**src/rtl/prio_q_pkg.sv**
```systemverilog
// Shared constants, FSM encoding and element ordering for the prio_q client controller.
package prio_q_pkg;
    localparam int DWIDTH = 32;
    localparam int HDEPTH = 5;
    localparam int CAP    = (1 << HDEPTH) - 1;

    typedef enum logic {
        RUN   = 1'b0,
        FLUSH = 1'b1
    } state_t;

    // Smaller unsigned value means higher priority.
    function automatic logic elem_lt(input logic [DWIDTH-1:0] a, input logic [DWIDTH-1:0] b);
        return a < b;
    endfunction
endpackage

```
**src/rtl/prio_q_ctrl.sv**
```systemverilog
// Client-side controller for the prio_q heap: arbitrates inserts against refills and keeps
// the global minimum of everything it owns in a single output register.
module prio_q_ctrl
    import prio_q_pkg::*;
(
    input  logic              clk,
    input  logic              rst,
    input  logic              in_valid,
    output logic              in_ready,
    input  logic [DWIDTH-1:0] in_data,
    output logic              out_valid,
    input  logic              out_ready,
    output logic [DWIDTH-1:0] out_data,
    input  logic              flush,
    output logic              flush_done,
    output logic [HDEPTH:0]   occupancy,
    output logic              cnt_err,
    output logic              pq_enq,
    output logic              pq_deq,
    output logic [DWIDTH-1:0] pq_inp_data,
    input  logic [DWIDTH-1:0] pq_out_data,
    input  logic [HDEPTH-1:0] pq_elem_cnt
);
    localparam logic [HDEPTH-1:0] CNT_MAX = HDEPTH'(CAP);

    state_t            r_state;
    state_t            w_state_next;
    logic              r_out_valid;
    logic [DWIDTH-1:0] r_out_data;
    logic [HDEPTH-1:0] r_cnt;
    logic              r_fair;
    logic              r_flush_done;
    logic              r_cnt_err;
    logic              r_prev_op;

    logic w_cnt_zero;
    logic w_free;
    logic w_refill;
    logic w_bypass;
    logic w_swap;
    logic w_accept;

    assign w_cnt_zero = (r_cnt == '0);
    assign w_free     = !r_out_valid || out_ready;
    // After a refill, a waiting insert gets the next slot so it cannot be starved.
    assign w_refill   = w_free && !w_cnt_zero && !(r_fair && in_valid);
    assign w_bypass   = w_cnt_zero && w_free;
    assign w_swap     = r_out_valid && !out_ready && elem_lt(in_data, r_out_data);
    assign w_accept   = in_valid && in_ready;

    assign pq_inp_data = w_swap ? r_out_data : in_data;
    assign out_valid   = r_out_valid;
    assign out_data    = r_out_data;
    assign flush_done  = r_flush_done;
    assign cnt_err     = r_cnt_err;
    assign occupancy   = {1'b0, r_cnt} + {{HDEPTH{1'b0}}, r_out_valid};

    always_ff @(posedge clk or posedge rst) begin
        if (rst) begin
            r_state <= RUN;
        end else begin
            r_state <= w_state_next;
        end
    end

    always_comb begin
        w_state_next = r_state;
        case (r_state)
            RUN:   if (flush) w_state_next = FLUSH;
            FLUSH: if (w_cnt_zero) w_state_next = RUN;
        endcase
    end

    always_comb begin
        pq_enq   = 1'b0;
        pq_deq   = 1'b0;
        in_ready = 1'b0;
        if (!rst) begin
            case (r_state)
                RUN: begin
                    if (!flush) begin
                        if (w_refill) begin
                            pq_deq = 1'b1;
                        end else begin
                            // A full heap refuses even a swap: the displaced element needs a slot.
                            in_ready = w_bypass || (r_cnt < CNT_MAX);
                            pq_enq   = in_valid && !w_bypass && (r_cnt < CNT_MAX);
                        end
                    end
                end
                FLUSH: pq_deq = !w_cnt_zero;
            endcase
        end
    end

    always_ff @(posedge clk or posedge rst) begin
        if (rst) begin
            r_out_valid  <= 1'b0;
            r_out_data   <= '0;
            r_cnt        <= '0;
            r_fair       <= 1'b0;
            r_flush_done <= 1'b0;
            r_cnt_err    <= 1'b0;
            r_prev_op    <= 1'b0;
        end else begin
            r_flush_done <= 1'b0;
            r_prev_op    <= pq_enq || pq_deq;
            // The heap count may lag one cycle behind an operation, so only compare when quiet.
            if (!r_prev_op && (r_cnt != pq_elem_cnt)) begin
                r_cnt_err <= 1'b1;
            end
            case (r_state)
                RUN: begin
                    if (flush) begin
                        r_out_valid <= 1'b0;
                    end else if (w_refill) begin
                        r_out_data  <= pq_out_data;
                        r_out_valid <= 1'b1;
                        r_cnt       <= r_cnt - 1'b1;
                        r_fair      <= 1'b1;
                    end else if (w_accept) begin
                        r_fair <= 1'b0;
                        if (w_bypass) begin
                            r_out_data  <= in_data;
                            r_out_valid <= 1'b1;
                        end else begin
                            r_cnt <= r_cnt + 1'b1;
                            if (w_swap) begin
                                r_out_data <= in_data;
                            end else if (w_free) begin
                                r_out_valid <= 1'b0;
                            end
                        end
                    end else if (r_out_valid && out_ready) begin
                        r_out_valid <= 1'b0;
                    end
                end
                FLUSH: begin
                    if (w_cnt_zero) begin
                        r_flush_done <= 1'b1;
                    end else begin
                        r_cnt <= r_cnt - 1'b1;
                    end
                end
            endcase
        end
    end
endmodule

```
**config.mk**
```make
export PLATFORM = ihp-sg13g2
export DESIGN_NAME = prio_q_ctrl
export DESIGN_NICKNAME = d
export VERILOG_FILES = /design/src/rtl/prio_q_pkg.sv /design/src/rtl/prio_q_ctrl.sv
export SDC_FILE = /design/constraint.sdc
export NUM_CORES = 1
export LEC_CHECK = 0
export ABC_CLOCK_PERIOD_IN_PS = 2500
export BUFFER_PORTS_ARGS = -buffer_cell sg13g2_buf_2
export CAP_MARGIN = 5
export CORE_ASPECT_RATIO = 0.7
export CORE_MARGIN = 30
export CORE_UTILIZATION = 30
export CTS_CLUSTER_DIAMETER = 40
export DETAILED_ROUTE_END_ITERATION = 6
export SYNTH_ARGS = -nofsm -noshare
export SYNTH_HDL_FRONTEND = slang
export SYNTH_SLANG_ARGS = --single-unit
```
**constraint.sdc**
```tcl
create_clock -name clk -period 2.5 [get_ports clk]
set_input_delay 0.25 -clock clk [delete_from_list [all_inputs] [get_ports clk]]
set_output_delay 0.25 -clock clk [all_outputs]
set_load 0.03 [all_outputs]
```
==> results of run 1 <==
==> worst register-to-register path: cells and delay by family (launching register included) <==
family	cells	stage delay [ns]
AOI/OAI and AO/OA	4	0.65
buffers and inverters	6	0.87
DFF	1	0.25
and+or+nand+nor	3	0.38
==> cells in the mapped netlist (6+ instances only) <==
| cell | n | area, um2 |
|---|---|---|
| mux2_1 | 57 | 1030 |
| nand2_1 | 46 | 334 |
| dfrbpq_1 | 43 | 2110 |
| nand3_1 | 40 | 363 |
| a21o_1 | 37 | 470 |
| a22oi_1 | 35 | 380 |
| nand4_1 | 33 | 359 |
| o21ai_1 | 25 | 227 |
| nand2b_1 | 23 | 209 |
| nor2b_1 | 21 | 191 |
| buf_1 | 19 | 138 |
| inv_1 | 19 | 103 |
| xor2_1 | 19 | 276 |
| buf_2 | 16 | 145 |
| nor2_1 | 15 | 109 |
| a21oi_1 | 11 | 99.8 |
| buf_4 | 11 | 160 |
| xnor2_1 | 11 | 160 |
| and2_1 | 6 | 54.4 |
==> kinds of logic (layout without fill, tap and decap cells) <==
kind of cell           Yosys count  after routing
XOR/XNOR                        30             30
AO/OA/AOI/OAI                  112            112
multiplexers                    57             57
AND/OR/NAND/NOR                212            212
flip-flops                      43             43
buffers and inverters           70            243
==> metrics by stage <==
stage	hold slack, ns	worst slack (ns)	instances
2_1_floorplan	0.246	0.644	524
3_3_place_gp	0.265	0.261	683
3_5_place_dp	0.267	0.176	683
4_1_cts	0.277	0.0952	697
5_1_grt	0.292	0.00149	697
6_report	0.274	0.208	697
==> routing by layer <==
layer | share of wire | up-vias | track usage
Metal3 | 0.52 | 61 | 0.115
Metal2 | 0.47 | 1989 | 0.125
Metal1 | - | 2252 | -
Metal4 | 0.017 | 0 | 0
Metal5 | 0 | - | 0
==> layout make-up <==
type	count	area, um2
Clock buffer	9	212
Clock inverter	5	27.2
Fill cell	1599	15200
Inverter	19	103
Multi-Input combinational cell	411	4670
Sequential cell	43	2110
Timing Repair Buffer	210	1800
==> state kept, by name, indices dropped and copies added (netlist names) <==
register and cells:
out_valid 1, flush_done 1, cnt_err 1, r_state 1, r_fair 1, r_cnt 5
r_prev_op 1, out_data 32
==> what timing repair did <==
action | in CTS | in global routing
setup buffers | 0 | 0
setup endpoints to repair | 0 | 19
gates resized for setup | 0 | 2
hold buffers | 0 | 0
==> worst min path at each step <==
stage                   start  depth (start not counted)  slack (ns)      end
floorplan           r_prev_op                          1        0.25  cnt_err
global placement    r_prev_op                          1        0.26  cnt_err
detailed placement  r_prev_op                          1        0.27  cnt_err
CTS                 r_prev_op                          1        0.28  cnt_err
global route        r_prev_op                          1        0.29  cnt_err
finish              r_prev_op                          1        0.27  cnt_err
==> power by group through the flow <==
stage	Combinational (uW)	Sequential, uW	Clock [uW]
6_report	2300	1520	474
5_1_grt	2510	1560	509
4_1_cts	2320	1520	482
3_5_place_dp	2310	1530	0
3_3_place_gp	2300	1530	0
2_1_floorplan	1610	1600	0
==> flow_metrics.tcl, run 1 <==
set metrics [dict create \
    drv_cap 0 \
    gr-total-overflow 0 \
    cts.root.buffer_cell "buf_8" \
    period_minus_slack_ns 2.29 \
    maxSlewViolCount 0 \
    layout_common_cells "buf_2, buf_1, mux2_1" \
    wl_per_cell_um 31.5 \
    critical-path-top-delay-family "simple AND/OR/NAND/NOR gates" \
    grt_max_degree 9 \
    fp.dieW_um 248 \
    p_int_uw 2530 \
    wl_metal2_mm 10.2 \
    htree_levels 3 \
    port_buffers 149 \
    critPathBufInv 3 \
    ant_nets 0 \
    drtPass1Iterations 4 \
    final_util 0.370 \
    cts_tree "done" \
    hold_viol_final 0 \
    worstPathCellList "xor2_1 -> nor4_2 -> nand3_1 -> nor4_2 -> and3_1 -> a221oi_1 -> nand2_2 -> buf_4 -> buf_1 -> mux2_1 -> buf_2" \
    seqPwrFrac 0.355 \
    rsz0062_at_grt "no" \
    layout_commonest_cell "buf_2" \
    n_tap_cell 0 \
    combPwrFrac 0.535 \
    total_power_uw 4300 \
    drt_iter0_drc 180 \
    setup_viol 0 \
    p_switching_uw 1770 \
    area_delta_synth_final_pct 20.1 \
    slowest_delay_ns 0.23 \
    routed_via_density 6.17 \
    status "finished clean" \
    drive_gt1_frac 0.238 \
    insertion_delay_ns 0.18 \
    drc 0 \
    grt_usage 0.0599 \
    critPathCaptureType "primary output" \
    relSlewSlack 0.834 \
    rows 34 \
    tns_ns 0 \
    clkTransAtPathRegs_ns 0.03 \
    stdcell_area_um2 8930 \
    dpl_cell_area_um2 8670 \
    hp-class "flip-flop to flip-flop" \
    cp-start-kind "flip-flop" \
    cts_sinks 43 \
    cp.required_ns 2.25 \
    dr_wl_metal4_um 381 \
    ys_seq_area_frac 0.283 \
    swShare 0.411 \
    synthCells 524 \
    gp_congestion 0.587 \
    r2r_slack_ns 0.24 \
    ir_drop_uv 8830 \
    clk_path_buf_depth 2 \
    critPathMostFrequentCell "nor4_2" \
    wl_mm 21.9 \
    path_depth 11 \
    synth_comb_area_leader "simple AND/OR/NAND/NOR gates" \
    r2r-start "out_data[11]" \
    cp_data_arrival_time_ns 2.04 \
    start_util 0.308 \
    fmax_ghz 0.436 \
    synth-simple-area-share 0.263 \
    hpwl_mm 18.2 \
    fin_skew_ns 0.00341 \
    antennaDiodeCount 0 \
    crit_start "out_data[24]" \
    pin_count 150 \
    grt_pass1_vias 4600 \
    synth_compound_area_frac 0.166 \
    ff2ff_path_depth 13 \
    cp_max_fo 8 \
    critPathCapture "pq_inp_data[24]" \
    synth_mux_area_frac 0.139 \
    slowest_stage "dfrbpq_1" \
    critical_path_class "flip-flop to primary output" \
    grt_pass1_wl_mm 32.2 \
    power.density_nw_per_um2 481 \
    synth-xor-area-share 0.0586 \
    die-area_um2 47600 \
    synth_area_um2 7430 \
    clkPwrFrac 0.110 \
    drv_fanout 0 \
    r2r-end "out_data[13]" \
    nNetsFinal 768 \
    tightestPinTransition_ns 0.417 \
    synth_nets 598 \
    finalCritPeriodShare 0.917 \
    wl_metal3_mm 11.3 \
    numCtsBuffers 9 \
    ys_ff_latch 43 \
    fp.dieH_um 192 \
    num_vias 4302 \
    postSynthAreaPerCell_um2 14.2 \
    ys_types 33 \
    ys_warn_count 1 \
    synthFlopType "dfrbpq_1" \
    placeableCoreArea_um2 24100 \
    grt_antenna_before_repair 0 \
    cellLeakagePower_uw 0.989 \
]
(Power assumes the default switching activity.)
==> inputs of run 2 (changes only) <==
--- a/config.mk
+++ b/config.mk
@@ -13,6 +13,8 @@
 export CORE_UTILIZATION = 30
 export CTS_CLUSTER_DIAMETER = 40
 export DETAILED_ROUTE_END_ITERATION = 6
+export RECOVER_POWER = 100
+export SETUP_SLACK_MARGIN = 0.02
 export SYNTH_ARGS = -nofsm -noshare
 export SYNTH_HDL_FRONTEND = slang
 export SYNTH_SLANG_ARGS = --single-unit
==> flow_metrics.tcl, run 2 (synthesized netlist as in run 1, its figures left out) <==
set metrics [dict create \
    status "finished clean" \
    ir_drop_uv 8760 \
    drt_iter0_drc 188 \
    gr-total-overflow 0 \
    place_ws_ns 0.176 \
    finalCritPeriodShare 0.914 \
    maxSlewViolCount 0 \
    pin_count 150 \
    multi_input_area_um2 4680 \
    tightestPinTransition_ns 0.422 \
    grt_max_degree 9 \
    fp.dieW_um 248 \
    critical_path_class "flip-flop to primary output" \
    clkPwrFrac 0.112 \
    ctsHoldBuffers 0 \
    power.density_nw_per_um2 479 \
    clkTransAtPathRegs_ns 0.03 \
    cp_data_arrival_time_ns 2.03 \
    seqPwrFrac 0.359 \
    drc 0 \
    p_int_uw 2470 \
    port_buffers 149 \
    grt_pass1_vias 4600 \
    ant_nets 0 \
    start_util 0.308 \
    fmax_ghz 0.438 \
    period_minus_slack_ns 2.28 \
    wl_metal3_mm 11.4 \
    dr_wl_metal4_um 254 \
    final_util 0.366 \
    cts_sinks 43 \
    cp-start-kind "flip-flop" \
    grt_usage 0.0599 \
    slowest_delay_ns 0.21 \
    fp.dieH_um 192 \
    fin_skew_ns 0.00360 \
    routed_via_density 6.22 \
    rows 34 \
    numCtsBuffers 9 \
    setup_viol 0 \
    drv_cap 0 \
    n_tap_cell 0 \
    rsz0062_at_grt "no" \
    cts.root.buffer_cell "buf_8" \
    critPathMostFrequentCell "nor4_2" \
    p_switching_uw 1760 \
    area_delta_synth_final_pct 18.9 \
    hold_viol_final 0 \
    final.setup.worst_slack_ns 0.216 \
    hp-class "flip-flop to flip-flop" \
    cts_tree "done" \
    num_vias 4332 \
    wl_metal2_mm 10.3 \
    layout_commonest_cell "buf_1" \
    insertion_delay_ns 0.18 \
    drv_fanout 0 \
    drtPass1Iterations 4 \
    htree_levels 3 \
    wl_per_cell_um 31.5 \
    cp_max_fo 8 \
    slowest_stage "dfrbpq_2" \
    relSlewSlack 0.832 \
    gp_congestion 0.587 \
    worstPathCellList "xor2_1 -> nor4_2 -> nand3_1 -> nor4_2 -> and3_1 -> a221oi_1 -> nand2_2 -> buf_4 -> buf_1 -> mux2_1 -> buf_2" \
    hpwl_mm 18.2 \
    holdWs_ns 0.274 \
    swShare 0.417 \
    combPwrFrac 0.529 \
    cp.required_ns 2.25 \
    nNetsFinal 768 \
    regArea_um2 2110 \
    layout_common_cells "buf_1, buf_2, mux2_1" \
    placeableCoreArea_um2 24100 \
    cts_setup_buffers 0 \
    critPathCaptureType "primary output" \
    grt_pass1_wl_mm 32.2 \
    dpl_cell_area_um2 8670 \
    drive_gt1_frac 0.164 \
    die-area_um2 47600 \
    nFillCells 1621 \
    tns_ns 0 \
    grt_antenna_before_repair 0 \
    stdcell_area_um2 8840 \
    largest_reg_flops 32 \
    cellLeakagePower_uw 0.988 \
    antennaDiodeCount 0 \
    clk_path_buf_depth 2 \
    wl_mm 21.9 \
]
## run 2: cell types whose count changed in the layout (fill, tap and decap cells not counted)
cell	before	now
nor4_2	2	3
nor2_2	2	1
dfrbpq_2	0	1
buf_2	150	97
nor4_1	4	3
buf_1	59	112
nor2_1	15	16
dfrbpq_1	43	42
## run 2: through the flow
step | std cells | total power (uW)
floorplan | 524 | 3210
global placement | 683 | 3830
detailed placement | 683 | 3840
CTS | 697 | 4320
global route | 697 | 4520
finish | 697 | 4230
## run 2: final cells by class
cell class              instances  area share
inverters                      19      0.0117
flip-flops and latches         43       0.239
clock inverters                 5     0.00308
repair buffers                210       0.193
multi-input cells             411       0.529
clock buffers                   9      0.0240
## run 2: power groups by stage
stage               Combinational (uW)  Sequential [uW]  Clock [uW]
floorplan                         1610             1600           0
global placement                  2300             1530           0
detailed placement                2310             1530           0
CTS                               2320             1520         482
global route                      2450             1560         509
finish                            2240             1520         473
## run 2: worst paths after layout
path	from	to	slack, ns	cells after the start
worst max-delay path	out_data[27]	pq_inp_data[24]	0.22	11
worst min-delay path	r_prev_op	cnt_err	0.27	1
worst max register to register	out_data[0]	out_data[28]	0.27	12
worst min register to register	r_prev_op	cnt_err	0.27	1
max in group asynchronous	rst	out_data[28]	1.04	6
min in group asynchronous	rst	cnt_err	0.39	2
## run 2: worst max-delay path: cells and delay by family (launching register included)
kind	cells	cell delay [ns]
simple gates	5	0.85
mux	1	0.18
compound gates	1	0.10
flops	1	0.21
buf+inv	3	0.40
xor+xnor	1	0.12
## run 2: what timing repair did
item,in CTS,in global routing
endpoints found under the setup margin,0,21
resized for setup,0,5
hold endpoints to repair,0,0
## run 2: layer usage
| layer | GRT usage | vias to the layer above | part of all wire |
|---|---|---|---|
| Metal5 | 0 | - | 0 |
| Metal4 | 0 | 0 | 0.012 |
| Metal3 | 0.115 | 56 | 0.52 |
| Metal2 | 0.125 | 2022 | 0.47 |
| Metal1 | - | 2254 | - |
==> inputs of run 3 (changes only) <==
--- a/config.mk
+++ b/config.mk
@@ -13,6 +13,7 @@
 export CORE_UTILIZATION = 30
 export CTS_CLUSTER_DIAMETER = 40
 export DETAILED_ROUTE_END_ITERATION = 6
+export GPL_TIMING_DRIVEN = 0
 export RECOVER_POWER = 100
 export SETUP_SLACK_MARGIN = 0.02
 export SYNTH_ARGS = -nofsm -noshare
==> flow_metrics.tcl, run 3 (synthesized netlist as in run 1, its figures left out) <==
set metrics [dict create \
    final.setup.worst_slack_ns 0.108 \
    n_tap_cell 0 \
    clkPwrFrac 0.104 \
    antennaDiodeCount 0 \
    hpwl_mm 20.3 \
    period_minus_slack_ns 2.39 \
    power.density_nw_per_um2 481 \
    p_int_uw 2670 \
    nFillCells 1612 \
    critPathMostFrequentCell "buf_1" \
    slowest_stage "dfrbpq_1" \
    drtPass1Iterations 5 \
    cts.root.buffer_cell "buf_8" \
    grt_max_degree 9 \
    combPwrFrac 0.574 \
    cp.required_ns 2.25 \
    p_switching_uw 1850 \
    finalCritPeriodShare 0.957 \
    insertion_delay_ns 0.18 \
    gp_congestion 0.582 \
    clkTransAtPathRegs_ns 0.03 \
    seqPwrFrac 0.322 \
    worstPathCellList "buf_8 -> xor2_1 -> nor4_2 -> nand3_1 -> buf_1 -> or4_1 -> nand3_1 -> a221oi_1 -> buf_2 -> nand2_2 -> buf_1 -> buf_1 -> buf_1 -> buf_1 -> mux2_1 -> buf_4" \
    area_delta_synth_final_pct 26.6 \
    tightestPinTransition_ns 0.305 \
    layout_common_cells "buf_2, buf_1, mux2_1" \
    wl_mm 24.3 \
    ant_nets 0 \
    cp_data_arrival_time_ns 2.14 \
    htree_levels 3 \
    fp.dieH_um 192 \
    r2r-start "out_valid" \
    place_ws_ns 0.00237 \
    dp_cells 715 \
    drc 0 \
    r2r-end "out_data[29]" \
    ff2ff_path_depth 14 \
    crit_start "out_data[27]" \
    swShare 0.410 \
    wl_per_cell_um 33.1 \
    grt_pass1_vias 4751 \
    die-area_um2 47600 \
    grt_usage 0.0663 \
    status "finished clean" \
    drive_gt1_frac 0.242 \
    stdcell_count 735 \
    grt_antenna_before_repair 0 \
    critPathCaptureType "primary output" \
    grt_pass1_wl_mm 35.3 \
    fp.dieW_um 248 \
    clk_path_buf_depth 2 \
    hp-class "flip-flop to flip-flop" \
    largest_reg_flops 32 \
    num_vias 4514 \
    nNetsFinal 806 \
    drv_fanout 0 \
    hold_viol_final 0 \
    gr-total-overflow 0 \
    drv_cap 0 \
    relSlewSlack 0.878 \
    stdcell_area_um2 9410 \
    rows 34 \
    cp_max_fo 6 \
    tns_ns 0 \
    cts_sinks 43 \
    r2r_slack_ns 0.27 \
    pin_count 150 \
    port_buffers 149 \
    start_util 0.308 \
    cts_tree "done" \
    critical_path_class "flip-flop to primary output" \
    numCtsBuffers 9 \
    fmax_ghz 0.418 \
    placeableCoreArea_um2 24100 \
    drt_iter0_drc 177 \
    setup_viol 0 \
    cellLeakagePower_uw 0.961 \
    dpl_cell_area_um2 9090 \
    slowest_delay_ns 0.20 \
    rsz0062_at_grt "yes" \
    cp-start-kind "flip-flop" \
    routed_via_density 6.14 \
    ir_drop_uv 13300 \
    fin_skew_ns 0.00410 \
    holdWs_ns 0.266 \
    layout_commonest_cell "buf_2" \
    critPathCapture "pq_inp_data[0]" \
    maxSlewViolCount 0 \
]
-- run 3: repair_timing --
action | 4_1_cts | 5_1_grt
resized for setup | 5 | 10
hold buffers | 0 | 0
setup buffers | 1 | 5
pin swaps | 2 | 6
setup endpoints to repair | 24 | 24
-- run 3: worst min-delay path by stage --
stage | cells after the start | end | slack [ns] | from
final | 1 | cnt_err | 0.27 | r_prev_op
after floorplan | 1 | cnt_err | 0.25 | r_prev_op
after global routing | 1 | cnt_err | 0.27 | r_prev_op
after CTS | 1 | cnt_err | 0.26 | r_prev_op
after global placement | 1 | cnt_err | 0.25 | r_prev_op
after detailed placement | 1 | cnt_err | 0.26 | r_prev_op
-- run 3: layout make-up --
class | count | area, um2 | share of cell area
clock buffer | 9 | 212 | 0.0226
timing repair buffer | 197 | 1710 | 0.182
clock inverter | 5 | 27.2 | 0.00289
sequential | 43 | 2110 | 0.224
multi-input combinational | 411 | 4680 | 0.497
inverter | 19 | 103 | 0.0110
buffer | 51 | 568 | 0.0604
-- run 3: metrics by stage --
stage,total power [uW],utilization
floorplan,3210,-
global placement,3960,0.364
detailed placement,4060,0.377
CTS,4540,0.388
global route,4820,0.390
finish,4520,0.390
-- run 3: power by group through the flow --
stage | logic [uW] | registers [uW] | clock network [uW]
floorplan | 1610 | 1600 | 0
global placement | 2490 | 1460 | 0
detailed placement | 2590 | 1460 | 0
CTS | 2610 | 1460 | 474
global route | 2820 | 1490 | 505
finish | 2600 | 1460 | 469
-- run 3: critical path, delay by kind of cell, from the launching register on --
family / cells / cell delay, ns
AO/OA/AOI/OAI: 1 / 0.05
multiplexers: 1 / 0.16
flip-flops: 1 / 0.20
AND/OR/NAND/NOR: 5 / 0.73
XOR/XNOR: 1 / 0.11
buffers and inverters: 8 / 0.72
-- run 3: routing by layer --
metal / wire length (um) / part of all wire / GRT usage / vias to the layer above
Metal1: - / - / - / 2327
Metal4: 567 / 0.023 / 0 / 6
Metal2: 11200 / 0.46 / 0.143 / 2053
Metal5: 35 / 0.0014 / 0 / -
Metal3: 12600 / 0.52 / 0.124 / 128
